===== src/rtl/rob_commit_if.sv =====
// Dispatch / writeback / commit bundle for the in-order reorder buffer.
// Optional forwarding read ports appear when ROB_FWD_EN is defined.
interface rob_commit_if #(
    parameter int SUPERSCALAR = 1,
    parameter int ROB_DEPTH   = 4,
    parameter int CDB_PORTS   = 1
);
    logic                 flush;
    logic                 disp_valid;
    logic [4:0]           disp_rd_s;
    logic                 disp_regf_we;
    logic                 disp_ready;
    logic [ROB_DEPTH-1:0] disp_rob;
    logic                 cdb_valid      [CDB_PORTS];
    logic [ROB_DEPTH-1:0] cdb_rob        [CDB_PORTS];
    logic [31:0]          cdb_value      [CDB_PORTS];
    logic                 commit_regf_we [SUPERSCALAR];
    logic [4:0]           commit_rd_s    [SUPERSCALAR];
    logic [31:0]          commit_rd_v    [SUPERSCALAR];
    logic [ROB_DEPTH-1:0] commit_rob     [SUPERSCALAR];
    logic                 commit_valid   [SUPERSCALAR];
    logic [ROB_DEPTH:0]   rob_count;
    logic                 rob_empty;
`ifdef ROB_FWD_EN
    logic [ROB_DEPTH-1:0] fwd_rob        [2*SUPERSCALAR];
    logic                 fwd_ready      [2*SUPERSCALAR];
    logic [31:0]          fwd_value      [2*SUPERSCALAR];

    modport slave (
        input  flush, disp_valid, disp_rd_s, disp_regf_we, cdb_valid, cdb_rob, cdb_value, fwd_rob,
        output disp_ready, disp_rob, commit_regf_we, commit_rd_s, commit_rd_v, commit_rob,
               commit_valid, rob_count, rob_empty, fwd_ready, fwd_value
    );
    modport master (
        output flush, disp_valid, disp_rd_s, disp_regf_we, cdb_valid, cdb_rob, cdb_value, fwd_rob,
        input  disp_ready, disp_rob, commit_regf_we, commit_rd_s, commit_rd_v, commit_rob,
               commit_valid, rob_count, rob_empty, fwd_ready, fwd_value
    );
`else
    modport slave (
        input  flush, disp_valid, disp_rd_s, disp_regf_we, cdb_valid, cdb_rob, cdb_value,
        output disp_ready, disp_rob, commit_regf_we, commit_rd_s, commit_rd_v, commit_rob,
               commit_valid, rob_count, rob_empty
    );
    modport master (
        output flush, disp_valid, disp_rd_s, disp_regf_we, cdb_valid, cdb_rob, cdb_value,
        input  disp_ready, disp_rob, commit_regf_we, commit_rd_s, commit_rd_v, commit_rob,
               commit_valid, rob_count, rob_empty
    );
`endif
endinterface


===== src/rtl/rob_commit.sv =====
// In-order reorder buffer: allocates indices at dispatch, collects CDB results,
// retires up to SUPERSCALAR entries per cycle in order. ROB_FWD_EN adds operand read ports.
module rob_commit #(
    parameter int SUPERSCALAR = 1,
    parameter int ROB_DEPTH   = 4,
    parameter int CDB_PORTS   = 1
) (
    input  logic          clk,
    input  logic          rst,
    rob_commit_if.slave   bus
);
    localparam int ENTRIES = 1 << ROB_DEPTH;
    localparam int PW      = ROB_DEPTH + 1;

    logic [ENTRIES-1:0]   valid_r;
    logic [ENTRIES-1:0]   done_r;
    logic [ENTRIES-1:0]   we_r;
    logic [4:0]           rd_r    [ENTRIES];
    logic [31:0]          value_r [ENTRIES];
    logic [PW-1:0]        head_r;
    logic [PW-1:0]        tail_r;

    logic                 full_s;
    logic                 disp_fire_s;
    logic                 cv_s       [SUPERSCALAR];
    logic [ROB_DEPTH-1:0] slot_idx_s [SUPERSCALAR];
    logic [PW-1:0]        n_commit_s;

    assign full_s      = (head_r[ROB_DEPTH-1:0] == tail_r[ROB_DEPTH-1:0]) &&
                         (head_r[ROB_DEPTH] != tail_r[ROB_DEPTH]);
    assign disp_fire_s = bus.disp_valid & ~full_s;

    // Commit chain: slot i retires only if every older slot retires too
    always_comb begin
        logic chain;
        chain      = 1'b1;
        n_commit_s = '0;
        for (int i = 0; i < SUPERSCALAR; i++) begin
            slot_idx_s[i] = head_r[ROB_DEPTH-1:0] + ROB_DEPTH'(i);
            cv_s[i]       = chain & valid_r[slot_idx_s[i]] & done_r[slot_idx_s[i]];
            chain         = cv_s[i];
            n_commit_s    = n_commit_s + PW'(cv_s[i]);
        end
    end

    // Commit slot outputs are zeroed whenever the slot is not retiring
    always_comb begin
        for (int i = 0; i < SUPERSCALAR; i++) begin
            bus.commit_valid[i]   = cv_s[i];
            bus.commit_regf_we[i] = cv_s[i] & we_r[slot_idx_s[i]];
            bus.commit_rd_s[i]    = cv_s[i] ? rd_r[slot_idx_s[i]]    : 5'd0;
            bus.commit_rd_v[i]    = cv_s[i] ? value_r[slot_idx_s[i]] : 32'd0;
            bus.commit_rob[i]     = cv_s[i] ? slot_idx_s[i]          : {ROB_DEPTH{1'b0}};
        end
    end

    // Occupancy and allocation status
    always_comb begin
        bus.disp_ready = ~full_s;
        bus.disp_rob   = tail_r[ROB_DEPTH-1:0];
        bus.rob_count  = tail_r - head_r;
        bus.rob_empty  = (head_r == tail_r);
    end

    // Entry state and pointers; commit clears come last so they win over a late writeback
    always_ff @(posedge clk or negedge rst) begin
        if (!rst) begin
            valid_r <= '0;
            done_r  <= '0;
            we_r    <= '0;
            head_r  <= '0;
            tail_r  <= '0;
            for (int e = 0; e < ENTRIES; e++) begin
                rd_r[e]    <= 5'd0;
                value_r[e] <= 32'd0;
            end
        end else if (bus.flush) begin
            valid_r <= '0;
            done_r  <= '0;
            head_r  <= '0;
            tail_r  <= '0;
        end else begin
            if (disp_fire_s) begin
                valid_r[tail_r[ROB_DEPTH-1:0]] <= 1'b1;
                done_r[tail_r[ROB_DEPTH-1:0]]  <= 1'b0;
                we_r[tail_r[ROB_DEPTH-1:0]]    <= bus.disp_regf_we;
                rd_r[tail_r[ROB_DEPTH-1:0]]    <= bus.disp_rd_s;
                tail_r                         <= tail_r + PW'(1);
            end
            for (int j = 0; j < CDB_PORTS; j++) begin
                if (bus.cdb_valid[j] && valid_r[bus.cdb_rob[j]]) begin
                    done_r[bus.cdb_rob[j]]  <= 1'b1;
                    value_r[bus.cdb_rob[j]] <= bus.cdb_value[j];
                end
            end
            for (int i = 0; i < SUPERSCALAR; i++) begin
                if (cv_s[i]) begin
                    valid_r[slot_idx_s[i]] <= 1'b0;
                    done_r[slot_idx_s[i]]  <= 1'b0;
                end
            end
            head_r <= head_r + n_commit_s;
        end
    end

`ifdef ROB_FWD_EN
    // Operand forwarding from completed, not yet retired entries
    always_comb begin
        for (int k = 0; k < 2*SUPERSCALAR; k++) begin
            bus.fwd_ready[k] = valid_r[bus.fwd_rob[k]] & done_r[bus.fwd_rob[k]];
            bus.fwd_value[k] = (valid_r[bus.fwd_rob[k]] & done_r[bus.fwd_rob[k]]) ?
                               value_r[bus.fwd_rob[k]] : 32'd0;
        end
    end
`endif

endmodule

===== src/flat_wrapper.sv =====
// flat-port wrapper written by rule: the top's interface ports become plain ports
module rob_commit_flat 
#(
    parameter int SUPERSCALAR = 1,
    parameter int ROB_DEPTH   = 4,
    parameter int CDB_PORTS   = 1
)
  (clk, rst, bus_flush, bus_disp_valid, bus_disp_rd_s, bus_disp_regf_we, bus_cdb_valid, bus_cdb_rob, bus_cdb_value, bus_disp_ready, bus_disp_rob, bus_commit_regf_we, bus_commit_rd_s, bus_commit_rd_v, bus_commit_rob, bus_commit_valid, bus_rob_count, bus_rob_empty);
  rob_commit_if #(.SUPERSCALAR(SUPERSCALAR), .ROB_DEPTH(ROB_DEPTH), .CDB_PORTS(CDB_PORTS)) bus_i ();
  input  logic clk;
  input  logic rst;
  input wire logic [$bits(bus_i.flush)-1:0] bus_flush;
  input wire logic [$bits(bus_i.disp_valid)-1:0] bus_disp_valid;
  input wire logic [$bits(bus_i.disp_rd_s)-1:0] bus_disp_rd_s;
  input wire logic [$bits(bus_i.disp_regf_we)-1:0] bus_disp_regf_we;
  input wire logic [$bits(bus_i.cdb_valid)-1:0] bus_cdb_valid;
  input wire logic [$bits(bus_i.cdb_rob)-1:0] bus_cdb_rob;
  input wire logic [$bits(bus_i.cdb_value)-1:0] bus_cdb_value;
  output wire logic [$bits(bus_i.disp_ready)-1:0] bus_disp_ready;
  output wire logic [$bits(bus_i.disp_rob)-1:0] bus_disp_rob;
  output wire logic [$bits(bus_i.commit_regf_we)-1:0] bus_commit_regf_we;
  output wire logic [$bits(bus_i.commit_rd_s)-1:0] bus_commit_rd_s;
  output wire logic [$bits(bus_i.commit_rd_v)-1:0] bus_commit_rd_v;
  output wire logic [$bits(bus_i.commit_rob)-1:0] bus_commit_rob;
  output wire logic [$bits(bus_i.commit_valid)-1:0] bus_commit_valid;
  output wire logic [$bits(bus_i.rob_count)-1:0] bus_rob_count;
  output wire logic [$bits(bus_i.rob_empty)-1:0] bus_rob_empty;
  assign bus_i.flush = bus_flush;
  assign bus_i.disp_valid = bus_disp_valid;
  assign bus_i.disp_rd_s = bus_disp_rd_s;
  assign bus_i.disp_regf_we = bus_disp_regf_we;
  assign bus_i.cdb_valid = {>>{bus_cdb_valid}};
  assign bus_i.cdb_rob = {>>{bus_cdb_rob}};
  assign bus_i.cdb_value = {>>{bus_cdb_value}};
  assign bus_disp_ready = bus_i.disp_ready;
  assign bus_disp_rob = bus_i.disp_rob;
  assign bus_commit_regf_we = {>>{bus_i.commit_regf_we}};
  assign bus_commit_rd_s = {>>{bus_i.commit_rd_s}};
  assign bus_commit_rd_v = {>>{bus_i.commit_rd_v}};
  assign bus_commit_rob = {>>{bus_i.commit_rob}};
  assign bus_commit_valid = {>>{bus_i.commit_valid}};
  assign bus_rob_count = bus_i.rob_count;
  assign bus_rob_empty = bus_i.rob_empty;
  rob_commit #(.SUPERSCALAR(SUPERSCALAR), .ROB_DEPTH(ROB_DEPTH), .CDB_PORTS(CDB_PORTS)) u_core (.clk(clk), .rst(rst), .bus(bus_i));
endmodule

===== config.mk =====
export PLATFORM = ihp-sg13g2
export DESIGN_NAME = rob_commit_flat
export DESIGN_NICKNAME = d
export VERILOG_FILES = /design/src/rtl/rob_commit_if.sv /design/src/rtl/rob_commit.sv /design/src/flat_wrapper.sv
export SDC_FILE = /design/constraint.sdc
export NUM_CORES = 1
export LEC_CHECK = 0
export BUFFER_PORTS_ARGS = -buffer_cell sg13g2_buf_2
export CAP_MARGIN = 20
export CORE_MARGIN = 18
export CORE_UTILIZATION = 55
export CTS_CLUSTER_DIAMETER = 50
export DETAILED_ROUTE_END_ITERATION = 10
export PLACE_DENSITY = 0.75
export SYNTH_ARGS = -nofsm -noshare
export SYNTH_HDL_FRONTEND = slang
export SYNTH_SLANG_ARGS = --single-unit

===== constraint.sdc =====
create_clock -name clk -period 1.9 [get_ports clk]
set_input_delay 0.285 -clock clk [delete_from_list [all_inputs] [get_ports clk]]
set_output_delay 0.285 -clock clk [all_outputs]
set_load 0.005 [all_outputs]

# ---- Word-level counts from Yosys, hierarchy flattened
# Index checks and enable logic that the tools add are counted.
dict set report classes {
  n_addsub 3
  order_cmp 11
  eq_ne 3
  mux 43
  bitwise_logic 15
  n_reduce_logical 10
}
# op n
set op_table {}
lappend op_table {{$bwmux 512} 1}
lappend op_table {{$mux 16} 10}
lappend op_table {{$bmux 32 s4} 1}
lappend op_table {{$demux 32 s4} 1}
lappend op_table {{$mux 32} 4}
lappend op_table {{$bwmux 80} 1}
lappend op_table {{$and 16x16->16} 3}
lappend op_table {{$mux 5} 7}
lappend op_table {{$not 16->16} 2}
lappend op_table {{$or 16x16->16} 2}
lappend op_table {{$bmux 5 s4} 1}
lappend op_table {{$demux 5 s4} 1}
lappend op_table {{$bmux 1 s4} 4}
lappend op_table {{$bwmux 16} 1}
lappend op_table {{$ge 5x5->1 const B} 3}
lappend op_table {{$lt 4x5->1 const B} 3}
lappend op_table {{$not 4->5} 3}
lappend op_table {{$demux 1 s4} 3}
lappend op_table {{$ge 4x1->1 const B} 3}
lappend op_table {{$lt 5x1->1 const B} 2}
lappend op_table {{$logic_and 1x1->1} 7}
lappend op_table {{$mux 1} 7}
lappend op_table {{$add 5x1->5} 1}
lappend op_table {{$add 5x1->5 const B} 1}
lappend op_table {{other kinds (9)} 13}
dict set report totals {
  reg_bits 650
  in_bits 47
  output_inout_bits 54
  elab_cells 122
}

# ---- Longest topological paths before layout
# Gate-level depths: netlist of run 1.
dict set report depth {
  word_depth 14
  depth_mapped 13
  ltp_nobuf 8
}

# ---- Least setup slack after synthesis of run 1
# No wires, ideal clock.
dict set report synth_path {
  path_kind {flip-flop to output port}
  startpoint {register u_core.head_r[0]}
  endpoint {output bus_commit_rd_v[16]}
  arrival_time_ns 1.209
  t_required_ns 1.615
  slack_ns 0.406
  path_stages_with_launch 8
  path_buffers 4
  cell_sequence {dfrbpq_1 buf_8 buf_4 buf_8 buf_2 mux4_1 mux4_1 and2_1}
}
dict set report synth_via {
  elab_chain_cells 5
  word_cells_on_any_way 10
  classes_between {mux (8); bitwise (2)}
}
# item line
set synth_rtl {}
lappend synth_rtl {{start, declared} rob_commit.sv:20} ;# logic [PW-1:0] head_r;
lappend synth_rtl {{start signal, assigned} rob_commit.sv:102} ;# head_r <= head_r + n_commit_s;
lappend synth_rtl {{$not 4->5 (not written as such)} rob_commit.sv:52} ;# bus.commit_rd_v[i] = cv_s[i] ? value_r[slot_idx_s[i]] : 32'd0;
lappend synth_rtl {{$bmux 32 s4} rob_commit.sv:52}
lappend synth_rtl {{$mux 32 (not written as such) (2 in series)} rob_commit.sv:52}
lappend synth_rtl {{$mux 32 *} rob_commit.sv:52}
lappend synth_rtl {{end, declared} flat_wrapper.sv:23} ;# output wire logic [$bits(bus_i.commit_rd_v)-1:0] bus_commit_rd_v;
# Mark *: on every way between the ends. The rest lies on a longest branch, timed or not. The select of a mux whose other input is x is not followed.

# ---- Final worst setup path of run 1
dict set report layout_path {
  startpoint {register u_core.head_r[1]}
  endpoint {output bus_commit_rd_v[16]}
}
# The elaborated chain is that of the path after synthesis.

==> results of run 1 <==
==> cell usage after synthesis (3+ instances only) <==
cell type,instances
sg13g2_dfrbpq_1,650
sg13g2_mux2_1,608
sg13g2_mux4_1,202
sg13g2_buf_1,106
sg13g2_buf_4,74
sg13g2_nand2_1,53
sg13g2_and2_1,46
sg13g2_buf_2,46
sg13g2_nor3_1,37
sg13g2_nor2_1,28
sg13g2_buf_8,24
sg13g2_a21oi_1,21
sg13g2_a22oi_1,20
sg13g2_xnor2_1,11
sg13g2_nor2b_1,10
sg13g2_nand3_1,9
sg13g2_inv_1,8
sg13g2_xor2_1,5
sg13g2_a21oi_2,4
sg13g2_nor3_2,4
sg13g2_o21ai_1,4
sg13g2_nand2b_1,3
sg13g2_nor2_2,3
==> cell type report <==
type                    instances  area [µm²]  area share, %
clock inverters                36       255.8         0.3929
flip-flops and latches        650       31850          48.92
inverters                       9       61.69        0.09474
clock buffers                 147        6320          9.706
repair buffers                522        5363          8.237
multi-input cells            1079       21260          32.65
==> power by group <==
part	total, W	internal [W]	switching [W]
Combinational	0.000923	0.000426	0.000497
Clock	0.0153	0.0107	0.00466
Sequential	0.0191	0.0190	0.000129
Total	0.0354	0.0301	0.00529
==> worst reg2reg max path, stage delays in order (launching register included) <==
cell and delay (ps):
sg13g2_dfrbpq_2 220, sg13g2_buf_8 100, sg13g2_mux4_1 200, sg13g2_a22oi_1 80
sg13g2_and2_1 100, sg13g2_a21o_2 170, sg13g2_inv_8 60, sg13g2_buf_16 90
sg13g2_buf_1 70, sg13g2_nand3_1 240, sg13g2_nor2_1 190, sg13g2_nor3_1 90
==> timing repair <==
| action | 4_1_cts | 5_1_grt |
|---|---|---|
| setup endpoints to repair | 42 | 44 |
| pin swaps | 4 | 2 |
| resized for setup | 89 | 18 |
| setup buffers | 8 | 2 |
==> layer usage <==
layer / routed length, µm / GRT usage (%)
Metal3: 46540 / 17.17
Metal5: 0 / 0
Metal2: 55030 / 26.07
Metal4: 1962 / 0.07047
==> cells by family (layout without fill, tap and decap cells) <==
logic type / count (synthesis) / in the layout / share of synthesized area, %
AND/OR/NAND/NOR: 201 / 201 / 3.095
XOR/XNOR: 16 / 16 / 0.4143
multiplexers: 810 / 810 / 33.41
AO/OA/AOI/OAI: 52 / 52 / 0.9665
flip-flops: 650 / 650 / 56.81
buffers and inverters: 261 / 714 / 5.302
==> through the flow <==
stage	instance area, µm²	total power (W)
after floorplan	56050	0.01974
after global placement	57820	0.02014
after detailed placement	57820	0.02018
after CTS	65030	0.03542
after global routing	65110	0.03604
final	65110	0.03540
==> path summary, 6_finish.rpt <==
path                                                    from                               to  slack [ps]  cells after the start
max in group asynchronous                                rst   u_core.value_r[73]$_DFFE_PN0P_         920                      5
worst max-delay path              u_core.head_r[1]$_DFF_PN0_              bus_commit_rd_v[16]          -4                     10
min in group asynchronous                                rst  u_core.value_r[371]$_DFFE_PN0P_         410                      2
worst min-delay path                        bus_disp_rd_s[4]       u_core.rd_r[4]$_DFFE_PN0P_         130                      2
worst max register to register    u_core.head_r[1]$_DFF_PN0_      u_core.done_r[10]$_DFF_PN0_         180                     11
worst min register to register  u_core.valid_r[11]$_DFF_PN0_     u_core.valid_r[11]$_DFF_PN0_         300                      2
==> flip-flops by register name, summed over array words and instances (netlist names) <==
signal and count:
u_core.done_r 16, u_core.head_r 5, u_core.rd_r 80, u_core.tail_r 5, u_core.valid_r 16, u_core.value_r 512
u_core.we_r 16
==> flow_results.org, run 1 <==
** Status
- The run finished, with violations left.
- Violations in the final reports :: fanout limit, setup timing

** Setup path
- STA puts the critical path data arrival time at 1620 ps.
- Max stage delay cell, worst path :: sg13g2_dfrbpq_2
- STA puts the critical path data required time at 1620 ps.
- The worst setup path is of the reg -> out kind.
- WP buf/inv :: 5
- The kind of cell with the highest combined delay along the critical path is buffers and inverters.
- The worst setup path is launched from a flip-flop.
- For this run, the slowest stage of the critical path takes 230 ps.
- Sort of element at the end of the critical path :: output pin
- The critical path goes through buf_8 -> mux4_1 -> a22oi_1 -> and2_1 -> a21o_2 -> inv_8 -> buf_16 -> buf_16 -> and2_1 -> buf_2.
- Along the worst path, the maximum fanout reaches 7.

** Die
- Horizontal die dimension :: approximately 360 µm
- In this run the vertical extent of the chip is 355.2 µm.
- Ports placed on the boundary :: 101
- Initial core utilization :: 55.39%
- Placeable Area :: 101200 µm²
- The flow inserted 0 tap cells.
- Area of the die :: 126200 µm²
- Placement Rows :: 84

** Route
- 1st-iter DRT viols :: 914
- Dividing the detail-routed via count by the number of cells gives 7.378.
- The first TritonRoute pass finished after 4 iterations.
- Via count of the routed design :: ~18000
- Wirelength, routed :: 103500 µm
- Residual antenna-violating net count after detailed routing :: 0
- In the routed design, unresolved DRC markers number 0.
- Routed length per instance :: approximately 42 µm

** GRT
- Initial antenna violation count :: 0
- The first global-routing pass estimated 156700 µm of wire.
- Global route total overflow :: 0
- Entering global routing, the biggest net connects 17 pins.
- Overall fraction of global-route tracks in use :: 10.61%
- The number of global-route vias before repair was 20030.

** Synth
- Area share of the largest cell type after synthesis :: between 50% and 60%
- Synthesized Nets :: 2037
- For this run, the number of Yosys warnings is 1.
- The synthesized design contains between 600 and 700 register bits.
- Leading area contributor after synthesis :: sg13g2_dfrbpq_1
- The share of the Yosys chip area taken by registers is 56.81%.
- Average cell area after synthesis :: 28.17 µm²
- Among all flip-flop cells after synthesis, the most frequent one is sg13g2_dfrbpq_1.
- The number of different library cells used by synthesis comes to 32.
- Post-Synthesis Cell Area :: 56050 µm²
- After technology mapping, the gate count stands at about 2000.
- Most area-consuming cells after synthesis :: sg13g2_dfrbpq_1 (57%), sg13g2_mux2_1 (20%), sg13g2_mux4_1 (14%)

** STA
- Largest clock skew in the final design :: between 15 and 20 ps
- Worst Setup Slack, final :: -3.801 ps
- Setup repair after global routing could not meet its margin everywhere.
- Normalized max-slew margin :: 82.01%
- Final number of hold-violating endpoints :: 0
- Post-Route Hold Slack :: ~130 ps
- Final critical-path share of the clock period :: 100.2%
- Setup total negative slack on the finished layout was measured at -5.361 ps.
- At the pin with the least slew margin, the transition time is 451.1 ps.
- Max-fanout violation count :: 1
- Fmax :: between 500 and 600 MHz
- Number of setup violations in the final report :: 2
- The worst path in the final design needs a cycle of roughly 1900 ps, including I/O delays and setup.
- Final Max Tran Viols :: 0

** Clocking
- Number of hold buffers added after CTS :: 0
- The tree is rooted in a sg13g2_buf_16.
- Clock tree from TritonCTS :: built
- Counting along the longest clock path gives a buffer depth of 3.
- Total CTS buffers :: 115
- Clock tree synthesis found a total of 650 sinks.
- The H-tree was split into 4 levels.
- After clock tree synthesis, the clock-pin slew on the worst setup and hold paths is roughly 20 ps.
- Latest clock arrival within the worst-skew pair :: 360 ps

** Cells and area
- Highest-count cells in the layout ignoring fill and taps :: sg13g2_dfrbpq_1 (646), sg13g2_mux2_1 (608), sg13g2_buf_1 (258)
- Fin nets :: roughly 2400
- Final cell count without fillers :: 2443
- 0 antenna diodes ended up in the layout.
- Leading cell type in the layout, fill and taps excluded :: sg13g2_dfrbpq_1
- Of the cells placed in the final design, the portion with a size suffix greater than 1 is between 10% and 20%.
- Fill cells in the final layout number 4218.
- Compared with the post-synthesis result, the final layout area differs by 16.16%.
- Once layout is complete, the utilization of the core stands at between 60% and 70%.

** Pwr
- Power per cell area :: between 500 and 600 nW/µm²
- The worst-case IR drop observed on VDD is roughly 5500 µV.
- Standby leakage power :: 2851 nW

** Placement
- Total of buffers placed on input and output ports :: 100
- GP Congestion :: about 0.48
- At the placement stage, the worst setup path has a slack of 84.89 ps.
- Placed instance count :: 2251
- After legalization and detailed placement, the total HPWL measured 75050 µm.

** Run
- The tool flagged a number of max-cap violations equal to 0.

** Min path
- Class of the tightest hold or removal check :: in -> reg
Note: power is estimated with default switching activity, not from simulation.
==> run 2: changes to the inputs <==
Settings changed: GPL_TIMING_DRIVEN set to 0.
==> flow_results.org, run 2 (same netlist as run 1, synthesis figures left out) <==
** Pwr
- For this design the total switching power over the nets is around 0.0054 W.
- Combinational logic is responsible for 2.7% of the overall power.
- Dividing total power by cell area gives a power density of 523.6 nW/µm².
- IR analysis of the VDD net gives a maximum drop of 11950 µV.
- In this run the static leakage power is 2773 nW.
- Of the total power, the clock network draws 43.5%.
- Proportion of power drawn by flip-flops and latches :: 53.8%
- Net switching is between 10% and 20% of the power.
- Int Power :: 0.03010 W
- Overall power :: 0.03551 W

** Placement
- GP Congestion :: 0.4653
- Buffers placed on the I/O ports in this run total between 50 and 60.
- Summed over all nets, the half-perimeter wirelength after detailed placement is 85590 µm.
- Placed instance count :: 2313

** STA
- After layout, the worst path uses 108.5% of the clock period.
- Setup violations remaining at the end of the flow were counted as 41.
- The number of pins exceeding their max-slew limit in the final report came to 0.
- Setup repair after global routing could not meet its margin everywhere.
- Final number of hold-violating endpoints :: 0
- The clock arrives with 8.633 ps of skew.
- Max-fanout violation count :: 1
- Across all setup checks in the final design, the least slack found is -160.8 ps.
- Pin slew with the least headroom to its limit :: 437.5 ps
- Normalized max-slew margin :: approximately 83%
- Time the final worst path needs with I/O delays and setup :: 2061 ps
- Based on the critical path, the design can be clocked at up to 485.2 MHz.

** Route
- For this block, the routed nets add up to 118700 µm of wire.
- In this run the remaining antenna-violating nets after routing total 0.
- Using the TritonRoute via totals, the vias-per-cell ratio works out to 7.494.
- 1st-iter DRT viols :: 1075
- For this run, the detailed router's first-pass iteration total came to 4.
- After detailed routing, the average wire length per cell comes to around 47 µm.
- DRC viols :: 0
- Via count of the routed design :: 18970

** Setup path
- Counting stages on the worst path, the most repeated cell is sg13g2_buf_16.
- Cell Chain, Critical Path :: buf_16 -> mux4_1 -> a22oi_1 -> and2_1 -> a21o_1 -> buf_8 -> inv_16 -> buf_16 -> buf_1 -> buf_16 -> and2_1 -> buf_2
- CP Launch Type :: flip-flop
- The worst setup path is captured at an output pin.
- STA puts the critical path data arrival time at 1780 ps.
- Register-to-register path setup slack :: about 90 ps
- Worst r2r dst :: u_core.done_r[6]$_DFF_PN0_
- Slowest cell delay on critical path :: about 230 ps
- Max stage delay cell, worst path :: sg13g2_mux4_1
- Data on the critical path is required at its endpoint by 1620 ps.
- Maximum net fanout on the critical path :: 8
- By startpoint and endpoint, the worst setup path is classified as reg -> out.
- The startpoint identified for the worst register-to-register timing path is u_core.head_r[2]$_DFF_PN0_.
- Cell depth of the worst flop-to-flop path :: 15

** Cells and area
- Leading cell type in the layout, fill and taps excluded :: sg13g2_dfrbpq_1
- The register with the most flip-flops in the layout has 512 of them.
- Register with the most flip-flops :: u_core.value_r
- Fin nets :: 2512
- Compared with the post-synthesis result, the final layout area differs by 21.00%.
- Of the cells placed in the final design, the portion with a size suffix greater than 1 is 19.00%.
- Highest-count cells in the layout ignoring fill and taps :: sg13g2_dfrbpq_1 (648), sg13g2_mux2_1 (608), sg13g2_buf_1 (324)
- Fill cell total of the finished layout :: around 4000
- After the flow finishes, the layout carries non-filler instances totaling 2531.
- ANT cells :: 0
- In the final layout, the registers with the most flip-flops are u_core.value_r x512, u_core.rd_r x80.

** Die
- The die is 355.2 µm tall.
- Placeable Area :: 101200 µm²
- For this configuration, the core starts out at a cell density of between 50% and 60%.
- Horizontal die dimension :: between 300 and 400 µm
- The floorplan step defined a die boundary enclosing 126200 µm².
- Placement Rows :: 84
- The flow inserted 0 tap cells.
- 101 I/O pins were placed.

** GRT
- Global route total overflow :: 0
- The first global-routing pass estimated 172500 µm of wire.
- Number of global-route vias before repair :: 20520
- Maximum number of pins on one net before global-route repair :: 17
- Initial antenna violation count :: 0
- Overall fraction of global-route tracks in use :: about 12%

** Clocking
- TritonCTS Sinks :: 650
- TritonCTS built the clock tree.
- Total CTS buffers :: 114
- The H-tree was split into 4 levels.
- Clock root cell :: sg13g2_buf_16
- Longest Clk Path Bufs :: 3
- Clock Pin Slew Worst Setup and Hold Paths :: around 20 ps
- Number of hold buffers added after CTS :: 0
- Latest clock arrival within the worst-skew pair :: roughly 350 ps

** Min path
- In this run the worst hold path is classified as in -> reg.
- Hold path cells :: 2
- Worst hold path startpoint :: bus_cdb_value[7]
- WHS Endpoint :: u_core.value_r[423]$_DFFE_PN0P_

** Status
- Status :: finished with violations
- The final reports fail on fanout limit, setup timing.

** Run
- Max-cap violations in this run came to 0.
==> run 2: cell count changes in the layout (fill, tap and decap cells not counted), moves of 2 or more <==
cell	delta
sg13g2_dfrbpq_2	-2
sg13g2_inv_2	-3
sg13g2_nor2_2	+2
sg13g2_buf_1	+66
sg13g2_and2_1	-2
sg13g2_nor2_1	-2
sg13g2_buf_2	-87
sg13g2_and2_2	+2
sg13g2_buf_4	+49
sg13g2_dfrbpq_1	+2
sg13g2_buf_8	+20
sg13g2_buf_16	+40
sg13g2_inv_1	+2
==> run 2: final cells by class <==
class                   count  area [µm²]  share of cell area [%]
flip-flops and latches    650       31850                   46.95
multi-input cells        1079       21280                   31.37
clock buffers             146        6318                   9.315
repair buffers            364        4658                   6.867
plain buffers             247        3395                   5.005
clock inverters            36       255.8                  0.3772
inverters                   9       78.02                  0.1150
==> run 2: through the flow <==
step                      utilization [%]  setup TNS [ps]  hold slack, ps  setup WS [ps]  cell area [µm²]
final                               67.02           -4267           204.9         -160.8            67830
after global routing                67.02          -11230           135.2         -308.7            67830
after CTS                           66.49           -7331           145.9         -225.3            67290
after detailed placement            57.81          -58650           293.9          -1113            58500
after global placement              55.91        -3830570           286.0          -6212            56580
after floorplan                         -               0           273.7          406.0            56050
==> run 2: worst max-delay path, delay by kind of cell (launching register included) <==
family | cells | cell delay (ps)
flip-flops | 1 | 210
multiplexers | 1 | 230
buffers and inverters | 7 | 610
AO/OA/AOI/OAI | 2 | 190
AND/OR/NAND/NOR | 2 | 170
==> run 2: power by group through the flow <==
| stage | clock, W | sequential (W) | combinational, W |
|---|---|---|---|
| after floorplan | 0 | 0.0192 | 0.000514 |
| after global placement | 0 | 0.0197 | 0.000799 |
| after detailed placement | 0 | 0.0193 | 0.000918 |
| after CTS | 0.0154 | 0.0191 | 0.000934 |
| after global routing | 0.0159 | 0.0191 | 0.00101 |
| final | 0.0155 | 0.0191 | 0.000945 |
==> run 2: routing by layer <==
layer,global-route usage (%),wire [µm],vias to the layer above
Metal5,0,103,-
Metal4,0.6644,3943,7
Metal3,19.91,54040,443
Metal2,28.68,60620,9473
Metal1,-,-,9045
==> run 2: how the worst max path moves through the flow <==
stage / end / slack (ps) / from / depth (start not counted)
6_report: bus_commit_rob[3] / -160 / u_core.head_r[1]$_DFF_PN0_ / 12
5_1_grt: bus_commit_rd_v[21] / -310 / u_core.head_r[1]$_DFF_PN0_ / 12
4_1_cts: bus_commit_rd_v[30] / -230 / u_core.head_r[1]$_DFF_PN0_ / 13
3_5_place_dp: bus_commit_rd_v[21] / -1110 / u_core.head_r[1]$_DFF_PN0_ / 12
3_3_place_gp: u_core.rd_r[20]$_DFFE_PN0P_ / -6210 / rst / 1
2_1_floorplan: bus_commit_rd_v[16] / 410 / u_core.head_r[0]$_DFF_PN0_ / 7
==> run 2: what timing repair did <==
item	CTS	global route
setup endpoints to repair	96	46
pin swaps	7	11
setup buffers	23	19
gates resized for setup	239	42
